`src/rtl/uart_tx_sched.sv`:
```
// Arbitrates the single TX FIFO push port between a one-deep echo buffer and
// an atomic "HH:MM:SS\r\n" time-report frame built from a BCD snapshot.
module uart_tx_sched #(
    parameter bit          RPT_CRLF = 1'b1,
    parameter logic [7:0]  SEP_CHAR = 8'h3A,
    parameter int          DROP_W   = 8
) (
    input  logic              clk,
    input  logic              rst,
    input  logic              echo_valid,
    input  logic [7:0]        echo_data,
    output logic              echo_ready,
    input  logic              rpt_req,
    input  logic [7:0]        hh_bcd,
    input  logic [7:0]        mm_bcd,
    input  logic [7:0]        ss_bcd,
    output logic              rpt_busy,
    input  logic              fifo_full,
    output logic              fifo_push,
    output logic [7:0]        fifo_wdata,
    output logic [DROP_W-1:0] drop_cnt
);

    typedef enum logic [1:0] {
        IDLE = 2'd0,
        ECHO = 2'd1,
        RPT  = 2'd2
    } state_t;

    localparam logic [3:0] LAST_IDX = RPT_CRLF ? 4'd9 : 4'd7;

    state_t            state_r;
    logic [3:0]        idx_r;
    logic [7:0]        snap_hh_r;
    logic [7:0]        snap_mm_r;
    logic [7:0]        snap_ss_r;
    logic              echo_full_r;
    logic [7:0]        echo_buf_r;
    logic              pend_r;
    logic [DROP_W-1:0] drop_cnt_r;

    logic              push_s;
    logic              echo_accept_s;
    logic              echo_drop_s;
    logic              echo_done_s;
    logic              start_rpt_s;
    logic [7:0]        rpt_byte_s;
    logic [7:0]        wdata_s;

    // A BCD digit outside 0..9 is shown as '?' rather than a misleading glyph.
    function automatic logic [7:0] bcd_ascii(input logic [3:0] nib);
        logic [7:0] res;
        if (nib > 4'd9) begin
            res = 8'h3F;
        end else begin
            res = 8'h30 + {4'h0, nib};
        end
        return res;
    endfunction

    assign push_s        = (state_r != IDLE) && !fifo_full;
    assign echo_accept_s = echo_valid && !echo_full_r;
    assign echo_drop_s   = echo_valid && echo_full_r;
    assign echo_done_s   = (state_r == ECHO) && push_s;
    // Echo has priority, so a pending report only starts with an empty buffer.
    assign start_rpt_s   = (state_r == IDLE) && !echo_full_r && pend_r;

    // Frame byte selected by index from the snapshot taken at frame start.
    always_comb begin
        rpt_byte_s = 8'h00;
        case (idx_r)
            4'd0:    rpt_byte_s = bcd_ascii(snap_hh_r[7:4]);
            4'd1:    rpt_byte_s = bcd_ascii(snap_hh_r[3:0]);
            4'd2:    rpt_byte_s = SEP_CHAR;
            4'd3:    rpt_byte_s = bcd_ascii(snap_mm_r[7:4]);
            4'd4:    rpt_byte_s = bcd_ascii(snap_mm_r[3:0]);
            4'd5:    rpt_byte_s = SEP_CHAR;
            4'd6:    rpt_byte_s = bcd_ascii(snap_ss_r[7:4]);
            4'd7:    rpt_byte_s = bcd_ascii(snap_ss_r[3:0]);
            4'd8:    rpt_byte_s = 8'h0D;
            4'd9:    rpt_byte_s = 8'h0A;
            default: rpt_byte_s = 8'h00;
        endcase
    end

    // Write data mux; held stable through fifo_full stalls since it only depends on registers.
    always_comb begin
        wdata_s = 8'h00;
        case (state_r)
            IDLE:    wdata_s = 8'h00;
            ECHO:    wdata_s = echo_buf_r;
            RPT:     wdata_s = rpt_byte_s;
            default: wdata_s = 8'h00;
        endcase
    end

    // Scheduler FSM with frame index and time snapshot.
    always_ff @(posedge clk) begin
        if (!rst) begin
            state_r   <= IDLE;
            idx_r     <= 4'd0;
            snap_hh_r <= 8'h00;
            snap_mm_r <= 8'h00;
            snap_ss_r <= 8'h00;
        end else begin
            case (state_r)
                IDLE: begin
                    if (echo_full_r) begin
                        state_r <= ECHO;
                    end else if (pend_r) begin
                        state_r   <= RPT;
                        idx_r     <= 4'd0;
                        snap_hh_r <= hh_bcd;
                        snap_mm_r <= mm_bcd;
                        snap_ss_r <= ss_bcd;
                    end else begin
                        state_r <= IDLE;
                    end
                end
                ECHO: begin
                    if (push_s) begin
                        state_r <= IDLE;
                    end else begin
                        state_r <= ECHO;
                    end
                end
                RPT: begin
                    if (push_s && (idx_r == LAST_IDX)) begin
                        state_r <= IDLE;
                        idx_r   <= 4'd0;
                    end else if (push_s) begin
                        idx_r <= idx_r + 4'd1;
                    end else begin
                        idx_r <= idx_r;
                    end
                end
                default: begin
                    state_r <= IDLE;
                    idx_r   <= 4'd0;
                end
            endcase
        end
    end

    // One-deep echo buffer: filled on handshake, emptied when its byte is pushed.
    always_ff @(posedge clk) begin
        if (!rst) begin
            echo_full_r <= 1'b0;
            echo_buf_r  <= 8'h00;
        end else if (echo_accept_s) begin
            echo_full_r <= 1'b1;
            echo_buf_r  <= echo_data;
        end else if (echo_done_s) begin
            echo_full_r <= 1'b0;
        end else begin
            echo_full_r <= echo_full_r;
        end
    end

    // Report pending flag; a request coinciding with frame start re-arms it.
    always_ff @(posedge clk) begin
        if (!rst) begin
            pend_r <= 1'b0;
        end else if (rpt_req) begin
            pend_r <= 1'b1;
        end else if (start_rpt_s) begin
            pend_r <= 1'b0;
        end else begin
            pend_r <= pend_r;
        end
    end

    // Saturating count of echo bytes refused while the buffer was occupied.
    always_ff @(posedge clk) begin
        if (!rst) begin
            drop_cnt_r <= '0;
        end else if (echo_drop_s && !(&drop_cnt_r)) begin
            drop_cnt_r <= drop_cnt_r + {{(DROP_W-1){1'b0}}, 1'b1};
        end else begin
            drop_cnt_r <= drop_cnt_r;
        end
    end

    assign echo_ready = !echo_full_r;
    assign rpt_busy   = pend_r || (state_r == RPT);
    assign fifo_push  = push_s;
    assign fifo_wdata = wdata_s;
    assign drop_cnt   = drop_cnt_r;

endmodule

```
`config.mk`:
```
export PLATFORM = ihp-sg13g2
export DESIGN_NAME = uart_tx_sched
export DESIGN_NICKNAME = d
export VERILOG_FILES = /design/src/rtl/uart_tx_sched.sv
export SDC_FILE = /design/constraint.sdc
export NUM_CORES = 1
export LEC_CHECK = 0
export BUFFER_PORTS_ARGS = -buffer_cell sg13g2_buf_2
export CORE_UTILIZATION = 60
export DETAILED_ROUTE_END_ITERATION = 16
export GPL_TIMING_DRIVEN = 0
export PLACE_DENSITY = 0.95
export SLEW_MARGIN = 20
export SYNTH_ARGS = -nofsm -noshare
export SYNTH_HDL_FRONTEND = slang
export SYNTH_SLANG_ARGS = --single-unit
```
`constraint.sdc`:
```
create_clock -name clk -period 2.2 [get_ports clk]
set_clock_uncertainty 0.2 [all_clocks]
set_input_delay 0.44 -clock clk [delete_from_list [all_inputs] [get_ports clk]]
set_output_delay 0.44 -clock clk [all_outputs]
set_load 0.02 [all_outputs]
```
# Yosys cells after proc, flatten, opt, wreduce, memory -nomap -nowiden

Cells that the tools add are included.

Register bits: 48
Logic and storage cells: 83
Input bits: 37
Output and inout bits: 19

Bitwise logic cells: 2
Reduce and logical (&&, ||, !) cells: 21
Eq/ne operators: 15
Add/subtract/negate cells: 8
Multiplexer cells: 22
Order comparisons: 6

Operators with widths:

| kind                | count |
|---|---|
| $pmux 8 s9          | 1 |
| $add 6x4->7 const A | 6 |
| $mux 7              | 6 |
| $gt 4x4->1 const B  | 6 |
| $eq 4x3->1 const B  | 4 |
| $mux 4              | 4 |
| $pmux 8 s2          | 1 |
| $pmux 4 s3          | 1 |
| $add 8x1->8 const B | 1 |
| $eq 4x2->1 const B  | 2 |
| $eq 4x4->1 const B  | 2 |
| $logic_and 1x1->1   | 8 |
| $reduce_and 8->1    | 1 |
| $mux 2              | 3 |
| $ne 2x2->1 const B  | 3 |
| $pmux 2 s3          | 1 |
| $reduce_bool 2->1   | 3 |
| $mux 1              | 5 |
| $add 4x1->4 const B | 1 |
| $eq 4x1->1 const B  | 1 |
| $logic_not 4->1     | 1 |
| $reduce_and 4->1    | 1 |
| $logic_not 1->1     | 3 |
| $ne 3x3->1 const B  | 1 |
| other kinds (7)     | 8 |

# Logic depth before layout (Yosys ltp)

Gate-level depths: netlist (run 1).

Word-level depth: 5
Depth in mapped cells: 6

# Worst setup path after synthesis (run 1)

No wires, ideal clock.

Kind: register to output
From: register idx_r[0]
To: output port fifo_wdata[0]
Path buffers: 2
Arrival time: 0.796 ns
Stages on the path, launching flop included: 7
Slack: 0.764 ns
Required time: 1.560 ns
Path through: dfrbpq_1 > buf_2 > buf_8 > nand2_1 > nor3_1 > a221oi_1 > a22oi_1

Cells in the longest elaborated chain, start to end: 4
Elaborated cells on any way between the ends: 13
Classes of those cells: eq/ne (9); mux (2); reduce/logical (2)

RTL lines:

| what                                     | line | source |
|---|---|---|
| start, declared                          | 33   | `logic [3:0] idx_r;` |
| start signal, assigned                   | 132  | `idx_r <= idx_r + 4'd1;` |
| start signal, assigned                   | 134  | `idx_r <= idx_r;` |
| $eq 4x3->1 or $eq 4x2->1 (tied branches) | 71   | `case (idx_r)` |
| $reduce_or 2->1 (no source line)         | -    |  |
| $pmux 8 s9 *                             | 71   |  |
| $pmux 8 s2 *                             | 89   | `case (state_r)` |
| end, declared                            | 20   | `output logic [7:0] fifo_wdata,` |

Every way passes the cells marked *; elsewhere a longest branch is shown, timed or not.

# Final worst setup path (run 1)

Ends and elaborated chain as after synthesis.

==> impl_metrics.ini, run 1 <==
[detailed_routing]
drc = 0
via_count = 2402
first_pass_iters = 4
first_iter_violations = 169
wire_per_inst_um = 22.7
vias_per_cell = 5.61
routed_wl_um = 9710
final_antenna_net_count = 0

[timing]
holdWs_ps = 112
rsz0062_at_grt = no
drv_fanout = 0
finalSetupViolCount = 0
maxSlewHeadroom_pct = 90.2
fmax_mhz = 478
worst_slack_ps = 106
worst_pin_slew_ps = 245
finalSetupTns_ps = 0
post-route-period-util_pct = 95.2
hold_violations = 0
drv_slew = 0
fin_crit_ps = 2090

[cells_and_area]
fin_util_pct = 76.6
layout.nets = 467
area_growth_pct = 21.6
drive_gt1_share_pct = 17.3
n_antenna_cell = 0
fin_cells = 428
fill_cells = 361

[worst_setup_path]
crit_required_ps = 1560
worstPathArrival_ps = 1450
crit_type = register to output pin
cp-start-kind = register
endpoint_kind = output pin
crit_fanout = 8

[die]
ios = 56
die_w_um = 126
coreArea_mm2 = 0.00785
n_tap_cell = 0
row_count = 23
die-area_mm2 = 0.0158
start_util_pct = 63.0
die_h_um = 126

[global_route]
grt_max_degree = 9
overflow = 0
track_usage_pct = 8.86
antenna_found_initial = 0
grt_pass1_vias = 2495
grt_pass1_wl_um = 15700

[synth]
yosysWarnings = 1
yosys-top-cells-area = dfrbpq_1 48%, mux2_1 9.9%, and2_1 5.5%, a21oi_1 4.8%, nor2_1 4.0%
synthFlopType = dfrbpq_1
yosysSeqAreaShare_pct = 47.6
ys_ff_latch = 48
yosysMostFrequentCell = dfrbpq_1
syn-mean-instance-area_um2 = 16.3
syn-cell-area_mm2 = 0.00494
netlist_top_cells_count = 48 x dfrbpq_1, 30 x and2_1, 27 x mux2_1, 27 x nor2_1, 26 x a21oi_1
synth_top_area_share_pct = 47.6
postSynthCellCount = 303
synth_cell_types = 29
synth_top_cell_by_area = dfrbpq_1

[clock_tree]
clk_latency_ps = 230
cts_tree = built
htreeDepth = 3
postCtsHoldBufs = 0
numCtsBuffers = 9
cts_sinks = 48
clkTransAtPathRegs_ps = 40
ctsResizeCount = 0
cts_setup_buffers = 0
cts_root_buf = buf_4
cts_max_path_buffers = 2

[status]
status = complete, no violations

[power]
peakVddDrop_uv = 2250
pwr_density_cell_mw_per_mm2 = 301
leakage_nw = 146

[placed_design]
io_buffers = 53
hpwl_um = 7950
place_congestion = 0.505
place_inst = 419
place_ws_ps = 387

[run]
drv_cap = 0

[min_path]
hp-class = register to register
-- path summary, 6_finish.rpt --
kind	start	end	slack, ps	cells after the start
setup / recovery	idx_r[0]	fifo_wdata[0]	110	8
hold / removal	echo_buf_r[5]	echo_buf_r[5]	110	2
setup reg to reg	state_r[0]	snap_hh_r[2]	790	7
hold reg to reg	echo_buf_r[5]	echo_buf_r[5]	110	2
-- report_power, final --
part           internal (W)  switching, W
logic              0.000114      0.000105
registers           0.00123     0.0000255
clock network      0.000150      0.000182
total               0.00150      0.000313
-- layout make-up --
cell class | instances | area, um^2 | share of cell area (%)
buffer | 18 | 203 | 3.38
multi-input combinational | 228 | 2340 | 38.8
sequential | 48 | 2350 | 39.1
tie | 48 | 348 | 5.80
timing repair buffer | 69 | 597 | 9.93
clock buffer | 9 | 131 | 2.17
inverter | 8 | 45.4 | 0.755
-- metal layers --
metal / vias up / wire, um / GRT usage [%]
Metal2: 1047 / 5360 / 24.2
Metal5: - / 24 / 0
Metal4: 3 / 483 / 0.241
Metal1: 1271 / - / -
Metal3: 81 / 3850 / 12.6
-- critical path, stage by stage (launching register included) --
cell	delay, ps
dfrbpq_1	180
buf_2	120
buf_8	90
buf_1	160
nand2_1	170
nor3_1	160
a221oi_1	110
a22oi_1	110
buf_2	130
-- per-stage QoR --
stage	instance area (um^2)	power, W
after detailed placement	5880	0.00149
after CTS	6010	0.00182
after global routing	6010	0.00188
after global placement	5760	0.00147
final	6010	0.00181
after floorplan	5280	0.00142
-- logic make-up after synthesis --
group / share of synthesized area, %
DFF: 47.6
xor gates and xnor gates: 1.17
buffers and inverters: 5.03
AOI/OAI and AO/OA: 12.7
and+or+nand+nor: 23.5
other: 0.147
muxes: 9.91
-- registers in the layout, indices dropped and copies added (netlist names) --
name	cells
drop_cnt	8
echo_buf_r	8
snap_hh_r	8
snap_mm_r	8
snap_ss_r	8
idx_r	4
state_r	2
echo_full_r	1
pend_r	1
-- cells in the final DEF, fill, tap and decap left out, types with 4 or more instances in the layout --
master	netlist	layout
or2_1	6	6
nor2b_1	8	8
buf_2	4	57
tiehi	1	48
buf_1	10	26
a21o_1	6	6
nand2_1	21	21
nor3_1	14	14
a21oi_1	26	26
buf_8	4	4
nand2b_1	15	15
buf_4	0	9
and2_1	30	30
a22oi_1	9	9
mux2_1	27	27
nor2_1	27	27
dfrbpq_1	48	48
inv_1	7	7
o21ai_1	19	19
xnor2_1	4	4
(Power assumes the default switching activity.)
==> run 2, diff against run 1 <==
--- a/config.mk
+++ b/config.mk
@@ -10,6 +10,7 @@
 export DETAILED_ROUTE_END_ITERATION = 16
 export GPL_TIMING_DRIVEN = 0
 export PLACE_DENSITY = 0.95
+export REMOVE_ABC_BUFFERS = 1
 export SLEW_MARGIN = 20
 export SYNTH_ARGS = -nofsm -noshare
 export SYNTH_HDL_FRONTEND = slang
==> run 2 against run 1 <==
  * Power down 1.2%
  * Clock-buffer cell count stayed put
  * Critical path depth up 1
  * Non-clock buffer count is 5 lower
  * Die area is the same
  * Register-to-register slack got worse by 50 ps
  * Via count shrank 0.33%
  * Global-route usage decreased by 0.20 points
  * Cell count fell by 1.2%
  * Wire length decreased by 1.8%
  * Clock power shrank 3%
  * Largest power group unchanged
==> impl_metrics.ini, run 2 (synthesis gave the netlist of run 1 again) <==
[cells_and_area]
mostFrequentLayoutCells = 57 x buf_2, 48 x dfrbpq_1, 48 x tiehi
fin_util_pct = 75.5
drive_gt1_share_pct = 17.0
layout.nets = 462
fill_cells = 340
ff_latch_area_mm2 = 0.00235
n_antenna_cell = 0
area_growth_pct = 19.9
final_common_cell = buf_2
multi_input_area_mm2 = 0.00234

[power]
p_clk_share_pct = 18.1
pwr-share-seq_pct = 70.4
p_comb_share_pct = 11.5
p_sw_w = 0.000302
p_int_w = 0.00149
pwr_density_cell_mw_per_mm2 = 302
leakage_nw = 155
peakVddDrop_uv = 4500
swShare_pct = 16.9

[die]
die-area_mm2 = 0.0158
n_tap_cell = 0
ios = 56
start_util_pct = 63.0
coreArea_mm2 = 0.00785
row_count = 23
die_h_um = 126
die_w_um = 126

[timing]
finalSetupTns_ps = 0
drv_slew = 0
fmax_mhz = 487
finalSetupViolCount = 0
hold_violations = 0
worst_slack_ps = 146
rsz0062_at_grt = no
post-route-period-util_pct = 93.4
worst_pin_slew_ps = 235
drv_fanout = 0
fin_crit_ps = 2050
holdWs_ps = 110
maxSlewHeadroom_pct = 90.6

[global_route]
grt_pass1_wl_um = 15200
grt_pass1_vias = 2404
grt_max_degree = 9
track_usage_pct = 8.66
antenna_found_initial = 0
overflow = 0

[placed_design]
io_buffers = 55
place_ws_ps = 215
hpwl_um = 7690
place_congestion = 0.501

[clock_tree]
numCtsBuffers = 9
cts_max_path_buffers = 2
cts_root_buf = buf_4
htreeDepth = 3
cts_tree = built
cts_sinks = 48
clk_latency_ps = 230
postCtsHoldBufs = 0
clkTransAtPathRegs_ps = 40

[worst_setup_path]
rrSetupSlack_ps = 740
startpoint = idx_r[2]
r2r_end = snap_mm_r[5]
worstReg2RegStart = state_r[0]
cp-start-kind = register
crit_fanout = 8
worstPathArrival_ps = 1410
crit_type = register to output pin
endpoint = fifo_wdata[1]
endpoint_kind = output pin
reg2reg_depth = 6
crit_required_ps = 1560

[detailed_routing]
first_iter_violations = 139
drc = 0
vias_per_cell = 5.66
final_antenna_net_count = 0
routed_wl_um = 9540
wire_per_inst_um = 22.5
first_pass_iters = 4
via_count = 2394

[status]
status = complete, no violations

[min_path]
hp-class = register to register

[run]
drv_cap = 0
[run 2: cell count changes in the layout (fill, tap and decap cells not counted)]
cell   delta
buf_8     -4
buf_1     -3
buf_4     +2
[run 2: worst min-delay path by stage]
stage | start | endpoint | slack (ps) | cells past startpoint
after global placement | state_r[1] | state_r[0] | 90 | 1
after global routing | echo_buf_r[4] | echo_buf_r[4] | 130 | 2
after CTS | state_r[1] | state_r[0] | 110 | 1
after floorplan | state_r[1] | state_r[0] | 80 | 1
after detailed placement | state_r[1] | state_r[0] | 100 | 1
final | echo_buf_r[7] | echo_buf_r[7] | 110 | 2
[run 2: power groups by stage]
| stage | clock network (W) | registers (W) | logic [W] |
|---|---|---|---|
| 6_report | 0.000324 | 0.00126 | 0.000205 |
| 5_1_grt | 0.000362 | 0.00126 | 0.000225 |
| 4_1_cts | 0.000333 | 0.00126 | 0.000203 |
| 3_5_place_dp | 0 | 0.00127 | 0.000201 |
| 3_3_place_gp | 0 | 0.00127 | 0.000182 |
| 2_1_floorplan | 0 | 0.00127 | 0.000130 |
[run 2: layout make-up]
type | count | share of cell area (%)
Sequential cell | 48 | 39.7
Clock buffer | 9 | 2.21
Multi-Input combinational cell | 228 | 39.4
Timing Repair Buffer | 82 | 12.0
Inverter | 8 | 0.766
Tie cell | 48 | 5.88
[run 2: timing repair]
item / 4_1_cts / 5_1_grt
gates resized for setup: 1 / 5
gates cloned: 0 / 0
setup buffers: 0 / 0
setup endpoints to repair: 1 / 2
pin swaps: 0 / 0
[run 2: critical path: stages (launching register included)]
cell	delay (ps)
dfrbpq_1	210
buf_4	130
buf_4	120
inv_2	40
buf_2	120
nor3_1	120
or2_1	100
a221oi_1	70
o21ai_1	130
buf_2	130
[run 2: layer usage]
layer,up-vias,wire length (um),global-route usage [%]
Metal4,2,481,0.392
Metal2,1025,5310,24.3
Metal5,-,6,0
Metal3,96,3740,11.7
Metal1,1271,-,-
[run 2: stage by stage]
stage / std cells / instance area (um^2) / power [W]
final: 423 / 5920 / 0.00179
after global routing: 423 / 5920 / 0.00185
after CTS: 423 / 5910 / 0.00179
after detailed placement: 414 / 5780 / 0.00148
after global placement: 387 / 5580 / 0.00146
after floorplan: 332 / 5080 / 0.00140
==> run 3, diff against run 2 <==
--- a/config.mk
+++ b/config.mk
@@ -6,10 +6,10 @@
 export NUM_CORES = 1
 export LEC_CHECK = 0
 export BUFFER_PORTS_ARGS = -buffer_cell sg13g2_buf_2
-export CORE_UTILIZATION = 60
+export CORE_UTILIZATION = 45
 export DETAILED_ROUTE_END_ITERATION = 16
 export GPL_TIMING_DRIVEN = 0
-export PLACE_DENSITY = 0.95
+export PLACE_DENSITY = 0.78
 export REMOVE_ABC_BUFFERS = 1
 export SLEW_MARGIN = 20
 export SYNTH_ARGS = -nofsm -noshare
==> run 3 against run 2 <==
  * Via count decreased by 2.6%
  * Design area increased by 0.24%
  * Global-route usage decreased by 2.0 points
  * Register-to-register slack got worse by 170 ps
  * Non-clock buffer count increased by 1
  * Cell count increased by 0.24%
  * Core utilization decreased by 20 points
  * Clock power increased by 3%
==> impl_metrics.ini, run 3 (synthesis gave the netlist of run 1 again) <==
[die]
coreArea_mm2 = 0.0106
die_w_um = 140
start_util_pct = 46.5
ios = 56
n_tap_cell = 0
die-area_mm2 = 0.0195
row_count = 27
die_h_um = 140

[clock_tree]
postCtsHoldBufs = 0
cts_tree = built
cts_max_path_buffers = 2
numCtsBuffers = 9
cts_root_buf = buf_4
htreeDepth = 3
clk_latency_ps = 230
clkTransAtPathRegs_ps = 50
cts_sinks = 48
cts_setup_buffers = 0

[status]
status = complete, no violations

[detailed_routing]
drc = 0
final_antenna_net_count = 0
wire_per_inst_um = 22.0
routed_wl_um = 9310
first_iter_violations = 124
first_pass_iters = 4
vias_per_cell = 5.50
via_count = 2332

[min_path]
holdPathStages = 1
hold_end = state_r[0]
hp-class = register to register
hp-start = state_r[1]

[timing]
hold_violations = 0
maxSlewHeadroom_pct = 90.7
fmax_mhz = 488
post-route-period-util_pct = 93.1
drv_fanout = 0
drv_slew = 0
fin_crit_ps = 2050
finalSetupViolCount = 0
worst_pin_slew_ps = 234
finalSetupTns_ps = 0

[worst_setup_path]
crit_type = register to output pin
r2r_end = snap_mm_r[1]
reg2reg_depth = 7
endpoint_kind = output pin
crit_fanout = 8
worstReg2RegStart = state_r[0]
cp-start-kind = register
worstPathArrival_ps = 1410
crit_required_ps = 1560
rrSetupSlack_ps = 570

[cells_and_area]
n_antenna_cell = 0
layout.nets = 463
drive_gt1_share_pct = 17.2
mostFrequentLayoutCells = 57 x buf_2, 48 x dfrbpq_1, 48 x tiehi
area_growth_pct = 20.2
final_common_cell = buf_2

[power]
leakage_nw = 317
peakVddDrop_uv = 4520
power_w = 0.00179
pwr_density_cell_mw_per_mm2 = 302

[global_route]
antenna_found_initial = 0
grt_pass1_vias = 2282
overflow = 0
grt_max_degree = 9
track_usage_pct = 6.65
grt_pass1_wl_um = 14600

[placed_design]
place_congestion = 0.528
hpwl_um = 7480
io_buffers = 55

[run]
drv_cap = 0
[run 3: critical path, cell delays in order, from the launching register on]
cell	delay [ps]
dfrbpq_1	200
buf_4	120
buf_4	120
inv_2	40
buf_2	120
nor3_2	110
or2_1	100
a221oi_1	80
o21ai_1	140
buf_2	130
[run 3: how the worst max path moves through the flow]
stage,cells past startpoint,slack [ps],end,startpoint
after floorplan,5,680,fifo_wdata[1],idx_r[2]
after global placement,6,400,fifo_wdata[1],idx_r[2]
after detailed placement,9,190,fifo_wdata[1],idx_r[2]
after CTS,9,40,fifo_wdata[1],idx_r[2]
after global routing,9,-6,fifo_wdata[1],idx_r[2]
final,9,150,fifo_wdata[1],idx_r[2]
[run 3: stage by stage]
step	instances	cell area [um^2]	setup WS (ps)	utilization [%]	hold WS, ps
CTS	424	5920	43.2	55.7	102
detailed placement	415	5780	193	54.4	91.7
floorplan	332	5080	678	-	76.6
global placement	387	5580	401	52.5	84.0
finish	424	5940	151	55.9	101
global route	424	5940	-5.99	55.9	132
[run 3: metal layers]
metal / track usage, % / up-vias / part of all wire [%] / routed length, um
Metal1: - / 1270 / - / -
Metal2: 18.4 / 989 / 57 / 5300
Metal3: 9.35 / 70 / 39 / 3640
Metal4: 0 / 3 / 3.5 / 328
Metal5: 0 / - / 0.37 / 34
[run 3: power by group]
part | internal, W | switching (W)
combinational | 0.000104 | 0.0000973
sequential | 0.00123 | 0.0000248
clock | 0.000150 | 0.000185
[run 3: what timing repair did]
item	4_1_cts	5_1_grt
hold endpoints to repair	0	0
setup endpoints to repair	2	3
gates resized for setup	2	5
pin swaps	0	1
[run 3: cell type report]
class	count	area, um^2
clock buffer	9	131
fill	611	4690
inverter	8	45.4
tie	48	348
timing repair buffer	83	720
sequential	48	2350
multi-input combinational	228	2340
